--- src/rtl/sseg_pkg.sv ---
// Shared types and constants for the seven-segment scan path.
// Scan FSM states, all-off bus values and the hex glyph table.
package sseg_pkg;

  typedef enum logic {
    BLANK,
    SHOW
  } state_e;

  localparam logic [7:0] SEG_OFF = 8'hFF;
  localparam logic [7:0] AN_OFF  = 8'hFF;

  // Active-low gfedcba glyphs; entry n is the glyph for hex digit n.
  localparam logic [15:0][6:0] SEG_TABLE = {
    7'b0001110,  // F
    7'b0000110,  // E
    7'b0100001,  // d
    7'b1000110,  // C
    7'b0000011,  // b
    7'b0001000,  // A
    7'b0010000,  // 9
    7'b0000000,  // 8
    7'b1111000,  // 7
    7'b0000010,  // 6
    7'b0010010,  // 5
    7'b0011001,  // 4
    7'b0110000,  // 3
    7'b0100100,  // 2
    7'b1111001,  // 1
    7'b1000000   // 0
  };

endpackage

--- src/rtl/hex_to_sseg.sv ---
// Nibble plus decimal point to active-low cathode pattern.
// Ports: nibble (hex value), dp (1 = lit), seg ([7] = DP, [6:0] = g..a).
module hex_to_sseg
  import sseg_pkg::*;
(
  input  logic [3:0] nibble,
  input  logic       dp,
  output logic [7:0] seg
);

  assign seg = {~dp, SEG_TABLE[nibble]};

endmodule

--- src/rtl/seven_seg_scan_ctrl.sv ---
// Eight-digit time-multiplexed display scanner with blanking and a
// frame-synchronous double buffer loaded through LOAD/PENDING.
// Ports: CLK, RST (sync, active-high), DIGITS/DP/DIG_EN + LOAD in;
// PENDING, FRAME_TICK, SSEG_CA, SSEG_AN (active-low) out.
module seven_seg_scan_ctrl
  import sseg_pkg::*;
#(
  parameter int CLK_DIV      = 100000,
  parameter int BLANK_CYCLES = 1000,
  parameter int NUM_DIGITS   = 8
) (
  input  logic        CLK,
  input  logic        RST,
  input  logic [31:0] DIGITS,
  input  logic [7:0]  DP,
  input  logic [7:0]  DIG_EN,
  input  logic        LOAD,
  output logic        PENDING,
  output logic        FRAME_TICK,
  output logic [7:0]  SSEG_CA,
  output logic [7:0]  SSEG_AN
);

  localparam int CW = $clog2(CLK_DIV);
  localparam logic [CW-1:0] SLOT_LAST  = CW'(CLK_DIV - 1);
  localparam logic [CW-1:0] BLANK_LAST = CW'(BLANK_CYCLES - 1);
  localparam logic [2:0]    IDX_LAST   = 3'(NUM_DIGITS - 1);

  state_e        state, state_nxt;
  logic [CW-1:0] cnt, cnt_nxt;
  logic [2:0]    idx, idx_nxt;

  logic [31:0] stg_digits, shd_digits;
  logic [7:0]  stg_dp, shd_dp;
  logic [7:0]  stg_en, shd_en;

  logic [3:0] nib_nxt;
  logic [7:0] seg_nxt;
  logic [7:0] an_nxt, ca_nxt;
  logic       tick_nxt;

  // cnt runs across the whole slot; BLANK owns its first BLANK_CYCLES.
  always_comb begin
    state_nxt = state;
    cnt_nxt   = cnt + 1'b1;
    idx_nxt   = idx;
    unique case (state)
      BLANK: begin
        if (cnt == BLANK_LAST) state_nxt = SHOW;
      end
      SHOW: begin
        if (cnt == SLOT_LAST) begin
          state_nxt = BLANK;
          cnt_nxt   = '0;
          idx_nxt   = idx + 3'd1;
        end
      end
      default: state_nxt = BLANK;
    endcase
  end

  assign nib_nxt = shd_digits[{idx_nxt, 2'b00} +: 4];

  hex_to_sseg u_dec (
    .nibble(nib_nxt),
    .dp    (shd_dp[idx_nxt]),
    .seg   (seg_nxt)
  );

  // Outputs are registered from the next state so they line up with it.
  always_comb begin
    an_nxt   = AN_OFF;
    ca_nxt   = SEG_OFF;
    tick_nxt = 1'b0;
    if (state_nxt == SHOW && shd_en[idx_nxt]) begin
      an_nxt = ~(8'h01 << idx_nxt);
      ca_nxt = seg_nxt;
    end
    if (state_nxt == SHOW && cnt_nxt == SLOT_LAST && idx_nxt == IDX_LAST)
      tick_nxt = 1'b1;
  end

  always_ff @(posedge CLK) begin
    if (RST) begin
      state      <= BLANK;
      cnt        <= '0;
      idx        <= '0;
      SSEG_AN    <= AN_OFF;
      SSEG_CA    <= SEG_OFF;
      FRAME_TICK <= 1'b0;
      PENDING    <= 1'b0;
      stg_digits <= '0;
      stg_dp     <= '0;
      stg_en     <= '0;
      shd_digits <= '0;
      shd_dp     <= '0;
      shd_en     <= '0;
    end else begin
      state      <= state_nxt;
      cnt        <= cnt_nxt;
      idx        <= idx_nxt;
      SSEG_AN    <= an_nxt;
      SSEG_CA    <= ca_nxt;
      FRAME_TICK <= tick_nxt;
      // FRAME_TICK high marks the current cycle as the frame boundary.
      if (FRAME_TICK && PENDING) begin
        shd_digits <= stg_digits;
        shd_dp     <= stg_dp;
        shd_en     <= stg_en;
        PENDING    <= 1'b0;
      end else if (LOAD && !PENDING) begin
        stg_digits <= DIGITS;
        stg_dp     <= DP;
        stg_en     <= DIG_EN;
        PENDING    <= 1'b1;
      end
    end
  end

endmodule
--- config.mk ---
export PLATFORM = ihp-sg13g2
export DESIGN_NAME = seven_seg_scan_ctrl
export DESIGN_NICKNAME = d
export VERILOG_FILES = /design/src/rtl/sseg_pkg.sv /design/src/rtl/hex_to_sseg.sv /design/src/rtl/seven_seg_scan_ctrl.sv
export SDC_FILE = /design/constraint.sdc
export NUM_CORES = 1
export LEC_CHECK = 0
export BUFFER_PORTS_ARGS = -buffer_cell sg13g2_buf_2
export CAP_MARGIN = 20
export CORE_ASPECT_RATIO = 2
export CORE_UTILIZATION = 60
export DETAILED_ROUTE_END_ITERATION = 12
export GPL_TIMING_DRIVEN = 1
export MAX_ROUTING_LAYER = Metal4
export PLACE_DENSITY = 0.85
export SLEW_MARGIN = 20
export SYNTH_ARGS = -nofsm -noshare
export SYNTH_HDL_FRONTEND = slang
export SYNTH_SLANG_ARGS = --single-unit
export TNS_END_PERCENT = 100
--- constraint.sdc ---
create_clock -name CLK -period 2.7 [get_ports CLK]
set_input_delay 0.135 -clock CLK [delete_from_list [all_inputs] [get_ports CLK]]
set_output_delay 0.135 -clock CLK [all_outputs]
set_load 0.01 [all_outputs]
==> impl_results.html, run 1 <==
<table>
<tr><th>Metric</th><th>Value</th></tr>
<tr><th colspan="2">Floorplan</th></tr>
<tr><td>CORE AREA</td><td>between 15000 and 20000 µm²</td></tr>
<tr><td>Site Rows</td><td>52</td></tr>
<tr><td>I/O pin count</td><td>69</td></tr>
<tr><td>Die extent in y</td><td>approximately 240 µm</td></tr>
<tr><td>Total die area</td><td>between 30000 and 40000 µm²</td></tr>
<tr><td>Starting Density</td><td>about three fifths</td></tr>
<tr><td>Taps Inserted</td><td>0</td></tr>
<tr><td>Width of the die</td><td>135 µm</td></tr>
<tr><th colspan="2">Routing</th></tr>
<tr><td>First-pass DRT Iterations</td><td>5</td></tr>
<tr><td>DR DRC count</td><td>0</td></tr>
<tr><td>Final wirelength</td><td>26000 µm</td></tr>
<tr><td>Detailed-route via count</td><td>6356</td></tr>
<tr><td>Post-route Metal2 wirelength</td><td>between 10000 and 15000 µm</td></tr>
<tr><td>ANT nets after route</td><td>0</td></tr>
<tr><td>Top routing layer in use</td><td>Metal4</td></tr>
<tr><td>Drt initial violations</td><td>621</td></tr>
<tr><td>Avg Vias per Cell</td><td>5.97</td></tr>
<tr><td>Wire length per cell</td><td>roughly 24 µm</td></tr>
<tr><td>Routed wire length on Metal4</td><td>approximately 2600 µm</td></tr>
<tr><td>Metal3 WL</td><td>~9000 µm</td></tr>
<tr><th colspan="2">STA</th></tr>
<tr><td>Setup violation total in the final timing report</td><td>0</td></tr>
<tr><td>Fraction of the cycle the final worst path needs</td><td>roughly nine tenths</td></tr>
<tr><td>Final-report hold violation count</td><td>0</td></tr>
<tr><td>Final min period</td><td>approximately 2500 ps</td></tr>
<tr><td>Worst clock skew on the final layout</td><td>between 9 and 10 ps</td></tr>
<tr><td>Max transition margin</td><td>86.7%</td></tr>
<tr><td>Setup repair after global routing missed its margin</td><td>no</td></tr>
<tr><td>Final sum of negative setup slack</td><td>0 ps</td></tr>
<tr><td>Max Freq</td><td>slightly above 400 MHz</td></tr>
<tr><td>Transition at the pin with the smallest max-transition slack</td><td>334 ps</td></tr>
<tr><td>Final slew viol count</td><td>0</td></tr>
<tr><td>Pins over their fanout limit</td><td>1</td></tr>
<tr><th colspan="2">Synth</th></tr>
<tr><td>Yosys warning total</td><td>1</td></tr>
<tr><td>Post-synthesis register bit count</td><td>roughly 140</td></tr>
<tr><td>Synthesized area</td><td>about 12000 µm²</td></tr>
<tr><td>Number of distinct library cells after synthesis</td><td>33</td></tr>
<tr><td>Average size of a mapped cell</td><td>between 15 and 20 µm²</td></tr>
<tr><td>Post-Syn Instances</td><td>750</td></tr>
<tr><td>Proportion of synthesized chip area in sequential cells</td><td>between 50% and 60%</td></tr>
<tr><th colspan="2">Flow run</th></tr>
<tr><td>Max-cap violations</td><td>0</td></tr>
<tr><th colspan="2">Pwr</th></tr>
<tr><td>Total power density per cell area</td><td>about 340 nW/µm²</td></tr>
<tr><td>Reported net switching power</td><td>0.000845 W</td></tr>
<tr><td>Combinational share of power</td><td>between 3 and 4%</td></tr>
<tr><td>Static power due to leakage</td><td>356 nW</td></tr>
<tr><td>Fraction of power consumed by the clock network</td><td>45.9%</td></tr>
<tr><td>Internal power of the cells</td><td>between 0.004 and 0.005 W</td></tr>
<tr><td>Largest voltage drop on the vdd net</td><td>3.51 mV</td></tr>
<tr><td>Register share of total power</td><td>between 50% and 60%</td></tr>
<tr><td>Share of total power consumed by net switching</td><td>15.6%</td></tr>
<tr><th colspan="2">Clock tree</th></tr>
<tr><td>Later-pin clock latency in the skew report</td><td>370 ps</td></tr>
<tr><td>Num Clock Sinks</td><td>between 100 and 150</td></tr>
<tr><td>Worst-path clk slew</td><td>around 30 ps</td></tr>
<tr><td>Number of H-tree levels</td><td>5</td></tr>
<tr><td>TritonCTS clock tree</td><td>done</td></tr>
<tr><td>Root buffer cell</td><td>sg13g2_buf_8</td></tr>
<tr><td>Post-CTS resize count</td><td>0</td></tr>
<tr><td>Deepest clock path buffer count</td><td>3</td></tr>
<tr><td>Number of buffers created by CTS</td><td>49</td></tr>
<tr><th colspan="2">Finish</th></tr>
<tr><td>Fillers</td><td>roughly 700</td></tr>
<tr><td>Number of nets at the end of the flow</td><td>1111</td></tr>
<tr><td>Post-synthesis to final-layout area growth</td><td>32.4%</td></tr>
<tr><td>Share of layout cells above drive strength 1</td><td>between 10% and 20%</td></tr>
<tr><td>Most frequent cells in the layout</td><td>sg13g2_nand2_1 (224), sg13g2_dfrbpq_1 (135), sg13g2_tiehi (135)</td></tr>
<tr><td>Diode insertion count for antenna repair</td><td>0</td></tr>
<tr><td>Most frequent standard cell in the layout excluding fill and tap cells</td><td>sg13g2_nand2_1</td></tr>
<tr><td>Core occupancy in the finished layout</td><td>81.4%</td></tr>
<tr><td>Cell Count, Final, Fillers Out</td><td>roughly 1100</td></tr>
<tr><th colspan="2">Placement</th></tr>
<tr><td>Dpl cells</td><td>958</td></tr>
<tr><td>Total of buffers placed on input and output ports</td><td>68</td></tr>
<tr><td>Detailed-placement wirelength estimate</td><td>16900 µm</td></tr>
<tr><td>Final weighted congestion in routability-driven placement</td><td>0.620</td></tr>
<tr><th colspan="2">GRT</th></tr>
<tr><td>Antenna violations before repair</td><td>0</td></tr>
<tr><td>Pin count of the biggest net entering global routing</td><td>17</td></tr>
<tr><td>GR Overflow Total</td><td>0</td></tr>
<tr><td>Vias in the first global route</td><td>approximately 6200</td></tr>
<tr><td>Global-route wire length before repair</td><td>41300 µm</td></tr>
<tr><td>Overall global routing resource usage</td><td>15.9%</td></tr>
<tr><th colspan="2">Critical path</th></tr>
<tr><td>Timing startpoint of the critical path</td><td>cnt[10]</td></tr>
<tr><td>Reg-to-reg startpoint</td><td>cnt[10]</td></tr>
<tr><td>Classification of the worst setup path</td><td>reg -&gt; reg</td></tr>
<tr><td>Startpoint class of the critical path</td><td>register</td></tr>
<tr><td>Data required time at the worst endpoint</td><td>between 2000 and 3000 ps</td></tr>
<tr><td>Highest fanout seen on the critical path</td><td>8</td></tr>
<tr><td>Data arrival, critical path</td><td>around 2700 ps</td></tr>
<tr><td>Crit path capture type</td><td>register</td></tr>
<tr><th colspan="2">Outcome</th></tr>
<tr><td>Result of the run</td><td>finished with violations</td></tr>
<tr><td>Violated checks</td><td>max-fanout violations</td></tr>
<tr><th colspan="2">Min path</th></tr>
<tr><td>Worst hold path class</td><td>in -&gt; reg</td></tr>
<tr><td>Worst min-delay path startpoint</td><td>LOAD</td></tr>
</table>
==> cells by family after synthesis <==
logic type,after synthesis,share of synthesized area (%)
AO/OA/AOI/OAI,162,12.8
XOR/XNOR,20,2.41
buffers and inverters,73,4.93
flip-flops,135,54.8
multiplexers,10,1.50
other,1,0.0601
AND/OR/NAND/NOR,349,23.5
==> registers in the layout (all words and copies together) (netlist names) <==
register    count
shd_dp          8
state           1
SSEG_AN         8
stg_digits     32
SSEG_CA         8
stg_en          8
shd_en          8
cnt            17
shd_digits     32
PENDING         1
idx             3
stg_dp          8
FRAME_TICK      1
==> per-layer routing <==
layer	vias up	track usage, %
Metal1	3135	-
Metal2	2881	32.8
Metal3	340	13.6
Metal4	0	1.82
Metal5	-	-
==> stage by stage <==
step                      setup WS (ps)  hold WS, ps  power, W  area [µm²]
final                               245          109   0.00542       16000
after global routing               64.8          111   0.00555       16000
after CTS                           280         3.45   0.00540       15900
after detailed placement            335          277   0.00289       13600
after global placement              462          275   0.00289       13600
after floorplan                     875          241   0.00284       13000
==> power groups by stage <==
stage	Sequential [W]	Clock (W)	Combinational [W]
final	0.00275	0.00249	0.000183
after floorplan	0.00276	0	0.0000773
after global placement	0.00277	0	0.000119
after CTS	0.00275	0.00248	0.000167
after detailed placement	0.00277	0	0.000122
after global routing	0.00275	0.00259	0.000201
==> path summary, 6_finish.rpt <==
check	endpoint	cells after the start	slack, ps
max	SSEG_CA[2]	11	250
min	stg_digits[1]	4	110
max reg2reg	SSEG_CA[2]	11	250
min reg2reg	shd_dp[3]	2	290
==> critical path, stage by stage, from the launching register on <==
cell and delay (ps):
sg13g2_dfrbpq_1 220, sg13g2_nand4_1 300, sg13g2_nor4_2 330, sg13g2_buf_1 240
sg13g2_nand4_1 160, sg13g2_nand2_1 180, sg13g2_a221oi_1 110, sg13g2_a22oi_1 260
sg13g2_buf_1 180, sg13g2_nor2b_2 160, sg13g2_o21ai_1 70, sg13g2_a21o_1 110
==> cell usage after synthesis (all sizes together) <==
cell	n	area share [%]
nand4	9	0.81
nand2	225	14
xnor2	13	1.6
or4	3	0.36
xor2	7	0.84
nand3	20	1.5
dfrbpq	135	55
nand3b	2	0.21
a22oi	11	0.99
a21o	7	0.74
inv	10	0.45
or2	3	0.23
and3	3	0.32
buf	63	4.5
a221oi	6	0.72
and4	6	0.72
nor2b	7	0.56
nor4	7	0.81
nor3	16	1.3
o21ai	20	1.5
tiehi	1	0.060
nand2b	6	0.45
nor2	31	1.9
mux2	10	1.5
and2	11	0.83
a21oi	118	8.9
==> cell type report <==
| type | count | area (µm²) | area share (%) |
|---|---|---|---|
| Tie cell | 135 | 980 | 6.13 |
| Timing Repair Buffer | 188 | 1940 | 12.1 |
| Clock inverter | 7 | 38.1 | 0.238 |
| Sequential cell | 135 | 6610 | 41.4 |
| Inverter | 10 | 54.4 | 0.341 |
| Multi-Input combinational cell | 541 | 4850 | 30.4 |
| Clock buffer | 49 | 1500 | 9.41 |
==> repair_timing <==
action                                 in CTS  in global routing
setup buffers                               0                  2
hold buffers                               48                  1
setup endpoints to repair                   0                  2
endpoints found under the hold margin      49                  1
(Power assumes the default switching activity.)
==> run 2, diff against run 1 <==
--- a/config.mk
+++ b/config.mk
@@ -8,11 +8,11 @@
 export BUFFER_PORTS_ARGS = -buffer_cell sg13g2_buf_2
 export CAP_MARGIN = 20
 export CORE_ASPECT_RATIO = 2
-export CORE_UTILIZATION = 60
+export CORE_UTILIZATION = 27
 export DETAILED_ROUTE_END_ITERATION = 12
 export GPL_TIMING_DRIVEN = 1
 export MAX_ROUTING_LAYER = Metal4
-export PLACE_DENSITY = 0.85
+export PLACE_DENSITY = 0.45
 export SLEW_MARGIN = 20
 export SYNTH_ARGS = -nofsm -noshare
 export SYNTH_HDL_FRONTEND = slang
==> impl_results.html, run 2 (synthesis gave the netlist of run 1 again) <==
<table>
<tr><th>Metric</th><th>Value</th></tr>
<tr><th colspan="2">Outcome</th></tr>
<tr><td>Result of the run</td><td>finished with violations</td></tr>
<tr><td>Violated checks</td><td>max-fanout violations</td></tr>
<tr><th colspan="2">Finish</th></tr>
<tr><td>Most frequent standard cell in the layout excluding fill and tap cells</td><td>sg13g2_nand2_1</td></tr>
<tr><td>Most frequent cells in the layout</td><td>sg13g2_nand2_1 (224), sg13g2_dfrbpq_1 (135), sg13g2_tiehi (135)</td></tr>
<tr><td>Cell Count, Final, Fillers Out</td><td>1055 (-0.94%)</td></tr>
<tr><td>Core occupancy in the finished layout</td><td>37.7% (-44 points)</td></tr>
<tr><td>Largest regs</td><td>shd_digits (32), stg_digits (32), cnt (17)</td></tr>
<tr><td>Share of layout cells above drive strength 1</td><td>11.7% (-0.078 points)</td></tr>
<tr><td>Post-synthesis to final-layout area growth</td><td>37.0%</td></tr>
<tr><td>Diode insertion count for antenna repair</td><td>0 (unchanged)</td></tr>
<tr><td>Number of nets at the end of the flow</td><td>1101 (-0.90%)</td></tr>
<tr><td>Fillers</td><td>2831 (+300%)</td></tr>
<tr><th colspan="2">STA</th></tr>
<tr><td>Setup violation total in the final timing report</td><td>0 (unchanged)</td></tr>
<tr><td>Final slew viol count</td><td>0 (unchanged)</td></tr>
<tr><td>Pins over their fanout limit</td><td>1 (unchanged)</td></tr>
<tr><td>Final min period</td><td>2360 ps (-93.8 ps)</td></tr>
<tr><td>Worst clock skew on the final layout</td><td>13.9 ps (+4.56 ps)</td></tr>
<tr><td>Post-Route Hold Slack</td><td>25.4 ps (-83.8 ps)</td></tr>
<tr><td>Transition at the pin with the smallest max-transition slack</td><td>354 ps (+20.0 ps)</td></tr>
<tr><td>Final-report hold violation count</td><td>0 (unchanged)</td></tr>
<tr><td>Max Freq</td><td>424 MHz (+4.0%)</td></tr>
<tr><td>Setup repair after global routing missed its margin</td><td>no</td></tr>
<tr><td>Max transition margin</td><td>85.9% (-0.80 points)</td></tr>
<tr><td>Fraction of the cycle the final worst path needs</td><td>87.5% (-3.5 points)</td></tr>
<tr><td>Final sum of negative setup slack</td><td>0 ps (unchanged)</td></tr>
<tr><td>Setup slack of the critical path after layout</td><td>339 ps (+93.8 ps)</td></tr>
<tr><th colspan="2">Routing</th></tr>
<tr><td>DR DRC count</td><td>0 (unchanged)</td></tr>
<tr><td>Drt initial violations</td><td>286 (-54%)</td></tr>
<tr><td>Post-route Metal2 wirelength</td><td>15700 µm (+7.4%)</td></tr>
<tr><td>Final wirelength</td><td>26500 µm (+2.0%)</td></tr>
<tr><td>ANT nets after route</td><td>0 (unchanged)</td></tr>
<tr><td>Wire length per cell</td><td>25.1 µm (+2.9%)</td></tr>
<tr><td>Detailed-route via count</td><td>5692 (-10%)</td></tr>
<tr><td>Routed wire length on Metal4</td><td>1230 µm (-53%)</td></tr>
<tr><td>Metal3 WL</td><td>9560 µm (+9.2%)</td></tr>
<tr><td>Avg Vias per Cell</td><td>5.40 (-9.6%)</td></tr>
<tr><td>First-pass DRT Iterations</td><td>4 (-1)</td></tr>
<tr><th colspan="2">Clock tree</th></tr>
<tr><td>Num Clock Sinks</td><td>135 (unchanged)</td></tr>
<tr><td>Number of buffers created by CTS</td><td>49 (unchanged)</td></tr>
<tr><td>Post-CTS resize count</td><td>0 (unchanged)</td></tr>
<tr><td>Deepest clock path buffer count</td><td>3 (unchanged)</td></tr>
<tr><td>TritonCTS clock tree</td><td>done</td></tr>
<tr><td>Worst-path clk slew</td><td>20 ps (about the same)</td></tr>
<tr><td>Later-pin clock latency in the skew report</td><td>290 ps (-80 ps)</td></tr>
<tr><td>Root buffer cell</td><td>sg13g2_buf_16</td></tr>
<tr><td>Number of H-tree levels</td><td>5 (unchanged)</td></tr>
<tr><th colspan="2">GRT</th></tr>
<tr><td>Pin count of the biggest net entering global routing</td><td>17 (unchanged)</td></tr>
<tr><td>Global-route wire length before repair</td><td>41300 µm (+0.14%)</td></tr>
<tr><td>Overall global routing resource usage</td><td>8.33% (-7.6 points)</td></tr>
<tr><td>Grt Metal3 use</td><td>7.96% (-5.7 points)</td></tr>
<tr><td>GR Overflow Total</td><td>0 (unchanged)</td></tr>
<tr><td>Busiest grt layer</td><td>Metal2</td></tr>
<tr><td>Metal2 demand-to-capacity share in global routing</td><td>16.5% (-16 points)</td></tr>
<tr><td>Vias in the first global route</td><td>6051 (-1.9%)</td></tr>
<tr><td>Metal4 Use GR</td><td>0.589% (-1.2 points)</td></tr>
<tr><td>Antenna violations before repair</td><td>0 (unchanged)</td></tr>
<tr><th colspan="2">Floorplan</th></tr>
<tr><td>Width of the die</td><td>185 µm (+36%)</td></tr>
<tr><td>Starting Density</td><td>27.5% (-34 points)</td></tr>
<tr><td>Die extent in y</td><td>334 µm (+42%)</td></tr>
<tr><td>Total die area</td><td>61600 µm² (+93%)</td></tr>
<tr><td>Taps Inserted</td><td>0 (unchanged)</td></tr>
<tr><td>Site Rows</td><td>78 (+50%)</td></tr>
<tr><td>I/O pin count</td><td>69 (unchanged)</td></tr>
<tr><td>CORE AREA</td><td>43900 µm² (+120%)</td></tr>
<tr><th colspan="2">Placement</th></tr>
<tr><td>Detailed-placement wirelength estimate</td><td>21100 µm (+25%)</td></tr>
<tr><td>Dpl cells</td><td>960 (+0.21%)</td></tr>
<tr><td>Total of buffers placed on input and output ports</td><td>68 (unchanged)</td></tr>
<tr><td>Final weighted congestion in routability-driven placement</td><td>0.688 (+11%)</td></tr>
<tr><td>Pre-CTS WS</td><td>366 ps (+31.0 ps)</td></tr>
<tr><th colspan="2">Critical path</th></tr>
<tr><td>Setup slack, reg-to-reg</td><td>340 ps (+90 ps)</td></tr>
<tr><td>Startpoint class of the critical path</td><td>register</td></tr>
<tr><td>Timing startpoint of the critical path</td><td>cnt[11]</td></tr>
<tr><td>Critical path endpoint</td><td>SSEG_CA[0]</td></tr>
<tr><td>Classification of the worst setup path</td><td>reg -&gt; reg</td></tr>
<tr><td>CP max-delay cell</td><td>sg13g2_xnor2_1</td></tr>
<tr><td>CP Cell Sequence</td><td>or4_1, or4_1, nor4_2, xnor2_1, nand4_1, a22oi_1, buf_1, nor2_1, nor3_2, o21ai_1</td></tr>
<tr><td>Data arrival, critical path</td><td>2530 ps (-170 ps)</td></tr>
<tr><td>Capturing point of the worst reg2reg path</td><td>SSEG_CA[0]</td></tr>
<tr><td>Largest incremental delay on the critical path</td><td>380 ps (+50 ps)</td></tr>
<tr><td>CP dominant cell by count</td><td>sg13g2_or4_1</td></tr>
<tr><td>Reg-to-reg startpoint</td><td>cnt[11]</td></tr>
<tr><td>R2R cell count</td><td>10 (-1)</td></tr>
<tr><td>Highest fanout seen on the critical path</td><td>6 (-2)</td></tr>
<tr><td>Crit path capture type</td><td>register</td></tr>
<tr><td>Data required time at the worst endpoint</td><td>2870 ps (-80 ps)</td></tr>
<tr><th colspan="2">Pwr</th></tr>
<tr><td>Total power density per cell area</td><td>388 nW/µm² (+14%)</td></tr>
<tr><td>Largest voltage drop on the vdd net</td><td>9.13 mV (+160%)</td></tr>
<tr><td>Static power due to leakage</td><td>1800 nW (+410%)</td></tr>
<tr><th colspan="2">Flow run</th></tr>
<tr><td>Max-cap violations</td><td>0 (unchanged)</td></tr>
<tr><th colspan="2">Min path</th></tr>
<tr><td>Worst hold path class</td><td>in -&gt; reg</td></tr>
</table>
-- run 2: cell count changes in the layout (fill, tap and decap cells not counted) --
cell	delta
sg13g2_buf_16	+33
sg13g2_buf_8	-33
sg13g2_dlygate4sd3_1	-10
sg13g2_buf_1	+2
sg13g2_buf_2	-2
-- run 2: critical path: cells and delay by family, from the launching register on --
family / cells / cell delay (ps)
simple gates: 6 / 1170
xor+xnor: 1 / 380
compound gates: 2 / 310
buf+inv: 1 / 200
flops: 1 / 190
-- run 2: how the worst min path moves through the flow --
stage / depth (start not counted) / from / end
after floorplan: 2 / DIGITS[0] / stg_digits[0]
after global placement: 2 / stg_dp[0] / shd_dp[0]
after detailed placement: 2 / stg_dp[0] / shd_dp[0]
after CTS: 2 / RST / stg_digits[31]
after global routing: 3 / DIGITS[7] / stg_digits[7]
final: 2 / RST / stg_digits[31]
-- run 2: report_power, final --
| group | internal, W | switching (W) |
|---|---|---|
| logic | 0.0000759 | 0.0000870 |
| clock network | 0.00263 | 0.000873 |
| registers | 0.00273 | 0.0000170 |
-- run 2: cell type report --
cell class / count / area (µm²) / share of cell area (%)
Clock inverter: 7 / 38.1 / 0.230
Clock buffer: 49 / 2220 / 13.4
Sequential cell: 135 / 6610 / 40.0
Multi-Input combinational cell: 541 / 4850 / 29.4
Tie cell: 135 / 980 / 5.93
Inverter: 10 / 54.4 / 0.329
Timing Repair Buffer: 178 / 1770 / 10.7
-- run 2: routing by layer --
layer   share of wire (%)  up-vias
Metal4                4.7        0
Metal1                  -     3105
Metal3                 36      116
Metal2                 59     2471
Metal5                  0        -
-- run 2: repair_timing --
action	4_1_cts	5_1_grt
hold buffers	38	1
endpoints found under the hold margin	37	1
setup buffers	0	0
-- run 2: per-stage QoR --
step                total power, W  area, µm²
CTS                        0.00647      16500
global route               0.00661      16500
floorplan                  0.00284      13000
global placement           0.00290      13600
detailed placement         0.00290      13600
finish                     0.00642      16500
==> run 3, diff against run 2 <==
--- a/config.mk
+++ b/config.mk
@@ -16,5 +16,6 @@
 export SLEW_MARGIN = 20
 export SYNTH_ARGS = -nofsm -noshare
 export SYNTH_HDL_FRONTEND = slang
+export SYNTH_HIERARCHICAL = 1
 export SYNTH_SLANG_ARGS = --single-unit
 export TNS_END_PERCENT = 100
==> impl_results.html, run 3 <==
<table>
<tr><th>Metric</th><th>Value</th></tr>
<tr><th colspan="2">Critical path</th></tr>
<tr><td>Critical path endpoint</td><td>SSEG_CA[3]</td></tr>
<tr><td>Classification of the worst setup path</td><td>reg -&gt; reg</td></tr>
<tr><td>Data required time at the worst endpoint</td><td>2860 ps (about the same)</td></tr>
<tr><td>CP Cell Sequence</td><td>and4_1, nand4_1, buf_4, nor3_2, xnor2_1, buf_4, a22oi_1, and3_1, a21oi_1, nand2b_2, inv_1, mux4_1, inv_1, nand3b_1</td></tr>
<tr><td>Crit path capture type</td><td>register</td></tr>
<tr><td>Timing startpoint of the critical path</td><td>cnt[0]</td></tr>
<tr><td>Number of buffer and inverter instances along the worst setup path</td><td>4 (+3)</td></tr>
<tr><td>CP max-delay cell</td><td>sg13g2_a21oi_1</td></tr>
<tr><td>Capturing point of the worst reg2reg path</td><td>SSEG_CA[3]</td></tr>
<tr><td>R2R cell count</td><td>14 (+4)</td></tr>
<tr><td>Stages on worst setup path</td><td>14 (+4)</td></tr>
<tr><td>Family of cells with the greatest summed delay on the critical path</td><td>simple AND/OR/NAND/NOR gates</td></tr>
<tr><td>Startpoint class of the critical path</td><td>register</td></tr>
<tr><td>Largest incremental delay on the critical path</td><td>280 ps (-100 ps)</td></tr>
<tr><td>Reg-to-reg startpoint</td><td>cnt[0]</td></tr>
<tr><td>Highest fanout seen on the critical path</td><td>8 (+2)</td></tr>
<tr><td>Data arrival, critical path</td><td>2570 ps (+40 ps)</td></tr>
<tr><td>Setup slack, reg-to-reg</td><td>300 ps (-40 ps)</td></tr>
<tr><th colspan="2">Finish</th></tr>
<tr><td>Share of layout cells above drive strength 1</td><td>11.9% (+0.27 points)</td></tr>
<tr><td>Post-synthesis to final-layout area growth</td><td>37.1% (about the same)</td></tr>
<tr><td>Fillers</td><td>2834 (+0.11%)</td></tr>
<tr><td>Multi-input combinational cell area</td><td>4710 µm² (-3.0%)</td></tr>
<tr><td>Number of nets at the end of the flow</td><td>1102 (+0.091%)</td></tr>
<tr><td>Cell Count, Final, Fillers Out</td><td>1056 (+0.095%)</td></tr>
<tr><td>Most frequent standard cell in the layout excluding fill and tap cells</td><td>sg13g2_nand2_1</td></tr>
<tr><td>Largest regs</td><td>shd_digits (32), stg_digits (32), cnt (17)</td></tr>
<tr><td>Most frequent cells in the layout</td><td>sg13g2_nand2_1 (208), sg13g2_dfrbpq_1 (135), sg13g2_tiehi (135)</td></tr>
<tr><td>Diode insertion count for antenna repair</td><td>0 (unchanged)</td></tr>
<tr><td>Sequential cell area in the final layout</td><td>6610 µm² (unchanged)</td></tr>
<tr><th colspan="2">Routing</th></tr>
<tr><td>ANT nets after route</td><td>0 (unchanged)</td></tr>
<tr><td>First-pass DRT Iterations</td><td>4 (unchanged)</td></tr>
<tr><td>Metal3 WL</td><td>9110 µm (-4.7%)</td></tr>
<tr><td>Routed wire length on Metal4</td><td>803 µm (-35%)</td></tr>
<tr><td>Detailed-route via count</td><td>5555 (-2.4%)</td></tr>
<tr><td>Drt initial violations</td><td>338 (+18%)</td></tr>
<tr><td>Final wirelength</td><td>25400 µm (-4.3%)</td></tr>
<tr><td>DR DRC count</td><td>0 (unchanged)</td></tr>
<tr><td>Post-route Metal2 wirelength</td><td>15500 µm (-1.7%)</td></tr>
<tr><td>Wire length per cell</td><td>24.0 µm (-4.4%)</td></tr>
<tr><td>Avg Vias per Cell</td><td>5.26 (-2.5%)</td></tr>
<tr><th colspan="2">STA</th></tr>
<tr><td>Final slew viol count</td><td>0 (unchanged)</td></tr>
<tr><td>Max Freq</td><td>416 MHz (-1.7%)</td></tr>
<tr><td>Setup repair after global routing missed its margin</td><td>no</td></tr>
<tr><td>Final sum of negative setup slack</td><td>0 ps (unchanged)</td></tr>
<tr><td>Setup violation total in the final timing report</td><td>0 (unchanged)</td></tr>
<tr><td>Worst clock skew on the final layout</td><td>8.54 ps (-5.37 ps)</td></tr>
<tr><td>Pins over their fanout limit</td><td>1 (unchanged)</td></tr>
<tr><td>Transition at the pin with the smallest max-transition slack</td><td>538 ps (+183 ps)</td></tr>
<tr><td>Fraction of the cycle the final worst path needs</td><td>89.0% (+1.6 points)</td></tr>
<tr><td>Final-report hold violation count</td><td>0 (unchanged)</td></tr>
<tr><td>Final min period</td><td>2400 ps (+41.9 ps)</td></tr>
<tr><td>Max transition margin</td><td>78.6% (-7.3 points)</td></tr>
<tr><th colspan="2">Floorplan</th></tr>
<tr><td>Starting Density</td><td>27.4% (-0.070 points)</td></tr>
<tr><td>Die extent in y</td><td>334 µm (-0.11%)</td></tr>
<tr><td>Total die area</td><td>61500 µm² (-0.22%)</td></tr>
<tr><td>Width of the die</td><td>184 µm (-0.10%)</td></tr>
<tr><td>Taps Inserted</td><td>0 (unchanged)</td></tr>
<tr><td>Site Rows</td><td>78 (unchanged)</td></tr>
<tr><td>CORE AREA</td><td>43900 µm² (unchanged)</td></tr>
<tr><td>I/O pin count</td><td>69 (unchanged)</td></tr>
<tr><th colspan="2">Synth</th></tr>
<tr><td>Most used DFF post-synth</td><td>sg13g2_dfrbpq_1</td></tr>
<tr><td>Yosys warning total</td><td>4 (+3)</td></tr>
<tr><td>Most common library cells after synthesis</td><td>sg13g2_nand2_1 (208), sg13g2_dfrbpq_1 (135), sg13g2_a21oi_1 (114)</td></tr>
<tr><td>Multiplexer share of the synthesized area</td><td>1.24% (-0.27 points)</td></tr>
<tr><td>Post-synth top area cell</td><td>sg13g2_dfrbpq_1</td></tr>
<tr><td>Post-Syn Instances</td><td>741 (-1.2%)</td></tr>
<tr><td>Average size of a mapped cell</td><td>16.2 µm² (+0.96%)</td></tr>
<tr><td>XOR/XNOR Fraction of Synth Area</td><td>2.53% (+0.13 points)</td></tr>
<tr><td>Synthesized-area fraction occupied by and/or/nand/nor cells</td><td>22.4% (-1.1 points)</td></tr>
<tr><td>Number of distinct library cells after synthesis</td><td>38 (+15%)</td></tr>
<tr><td>Top area cells in the synthesized netlist</td><td>sg13g2_dfrbpq_1 (55%), sg13g2_nand2_1 (13%), sg13g2_a21oi_1 (8.6%)</td></tr>
<tr><td>Fraction of synthesized cell area taken by the top area cell type</td><td>54.9% (+0.14 points)</td></tr>
<tr><td>Dominant combinational cell family by area after synthesis</td><td>simple AND/OR/NAND/NOR gates</td></tr>
<tr><td>Post-synthesis register bit count</td><td>135 (unchanged)</td></tr>
<tr><td>Post-synthesis compound-gate area fraction</td><td>13.0% (+0.15 points)</td></tr>
<tr><td>Most frequently used cell type in the post-synthesis netlist</td><td>sg13g2_nand2_1</td></tr>
<tr><td>Synthesized area</td><td>12000 µm² (-0.26%)</td></tr>
<tr><td>Proportion of synthesized chip area in sequential cells</td><td>54.9% (+0.14 points)</td></tr>
<tr><th colspan="2">Clock tree</th></tr>
<tr><td>Number of buffers created by CTS</td><td>49 (unchanged)</td></tr>
<tr><td>Deepest clock path buffer count</td><td>3 (unchanged)</td></tr>
<tr><td>Number of H-tree levels</td><td>5 (unchanged)</td></tr>
<tr><td>Num Clock Sinks</td><td>135 (unchanged)</td></tr>
<tr><td>TritonCTS clock tree</td><td>done</td></tr>
<tr><td>Later-pin clock latency in the skew report</td><td>290 ps (about the same)</td></tr>
<tr><td>Post-CTS resize count</td><td>0 (unchanged)</td></tr>
<tr><td>Worst-path clk slew</td><td>20 ps (about the same)</td></tr>
<tr><td>Root buffer cell</td><td>sg13g2_buf_16</td></tr>
<tr><th colspan="2">Placement</th></tr>
<tr><td>Detailed-placement wirelength estimate</td><td>20100 µm (-4.8%)</td></tr>
<tr><td>Final weighted congestion in routability-driven placement</td><td>0.627 (-8.9%)</td></tr>
<tr><td>Total of buffers placed on input and output ports</td><td>68 (unchanged)</td></tr>
<tr><td>Dpl cells</td><td>963 (+0.31%)</td></tr>
<tr><th colspan="2">GRT</th></tr>
<tr><td>Overall global routing resource usage</td><td>8.04% (-0.30 points)</td></tr>
<tr><td>Pin count of the biggest net entering global routing</td><td>17 (unchanged)</td></tr>
<tr><td>Vias in the first global route</td><td>5886 (-2.7%)</td></tr>
<tr><td>GR Overflow Total</td><td>0 (unchanged)</td></tr>
<tr><td>Global-route wire length before repair</td><td>39900 µm (-3.4%)</td></tr>
<tr><td>Antenna violations before repair</td><td>0 (unchanged)</td></tr>
<tr><th colspan="2">Pwr</th></tr>
<tr><td>Total power density per cell area</td><td>389 nW/µm² (+0.26%)</td></tr>
<tr><td>Static power due to leakage</td><td>1800 nW (+0.44%)</td></tr>
<tr><td>Largest voltage drop on the vdd net</td><td>20.7 mV (+130%)</td></tr>
<tr><th colspan="2">Min path</th></tr>
<tr><td>Worst hold path class</td><td>in -&gt; reg</td></tr>
<tr><td>Worst min-delay path startpoint</td><td>DIGITS[16]</td></tr>
<tr><th colspan="2">Flow run</th></tr>
<tr><td>Max-cap violations</td><td>0 (unchanged)</td></tr>
<tr><th colspan="2">Outcome</th></tr>
<tr><td>Result of the run</td><td>finished with violations</td></tr>
<tr><td>Violated checks</td><td>max-fanout violations</td></tr>
</table>
==> run 3: cell count changes in the layout (fill, tap and decap cells not counted), sizes merged, moves of 4 or more <==
cell,delta
buf,+8
inv,+17
mux2,-4
nand2,-17
nand2b,+9
nand3,-10
nand3b,+11
nor3,-5
or2,+4
==> run 3: per-layer routing <==
metal	vias up	part of all wire (%)	GRT usage, %
Metal1	3080	-	-
Metal2	2405	61	16.4
Metal3	70	36	7.51
Metal4	0	3.2	0.370
Metal5	-	0	-
==> run 3: what timing repair did <==
item | CTS | global route
hold buffers | 35 | 1
setup buffers | 0 | 1
setup endpoints to repair | 0 | 6
hold endpoints to repair | 36 | 1
==> run 3: worst min path at each step <==
stage	to	depth (start not counted)
after floorplan	stg_digits[0]	2
after global placement	shd_en[0]	2
after detailed placement	shd_en[0]	2
after CTS	stg_digits[3]	3
after global routing	stg_digits[16]	3
final	stg_digits[16]	3
==> run 3: stage by stage <==
stage               utilization (%)  total power (W)  hold slack (ps)  setup WS [ps]  area (µm²)
finish                         37.6          0.00642             23.6            297       16500
global route                   37.6          0.00660             1.95           39.5       16500
CTS                            37.5          0.00648           0.0513            211       16500
detailed placement             31.1          0.00290              285            206       13600
global placement               31.1          0.00290              285            262       13600
floorplan                         -          0.00284              241            505       13000
==> run 3: kinds of logic (layout without fill, tap and decap cells) <==
kind of cell,after synthesis,in the layout
xor gates and xnor gates,21,21
muxes,7,7
and+or+nand+nor,330,330
other,1,135
AOI/OAI and AO/OA,162,162
DFF,135,135
buffers and inverters,85,266
==> run 3: report_power, final <==
group          total (W)  switching (W)  internal [W]
clock network    0.00351       0.000878       0.00263
registers        0.00275      0.0000177       0.00273
logic           0.000160      0.0000867     0.0000735
total            0.00642       0.000983       0.00544
==> run 3: worst reg2reg max path, stage delays in order, from the launching register on <==
cell and delay [ps]:
sg13g2_dfrbpq_1 230, sg13g2_and4_1 230, sg13g2_nand4_1 160, sg13g2_buf_4 130, sg13g2_nor3_2 110, sg13g2_xnor2_1 270
sg13g2_buf_4 200, sg13g2_a22oi_1 60, sg13g2_and3_1 100, sg13g2_a21oi_1 280, sg13g2_nand2b_2 200, sg13g2_inv_1 40
sg13g2_mux4_1 170, sg13g2_inv_1 40, sg13g2_nand3b_1 70
==> run 3: layout make-up <==
| class | count | area share (%) |
|---|---|---|
| flip-flops and latches | 135 | 40.1 |
| multi-input cells | 520 | 28.5 |
| clock buffers | 49 | 13.5 |
| repair buffers | 183 | 10.9 |
| tie cells | 135 | 5.94 |
| inverters | 27 | 0.891 |
| clock inverters | 7 | 0.231 |
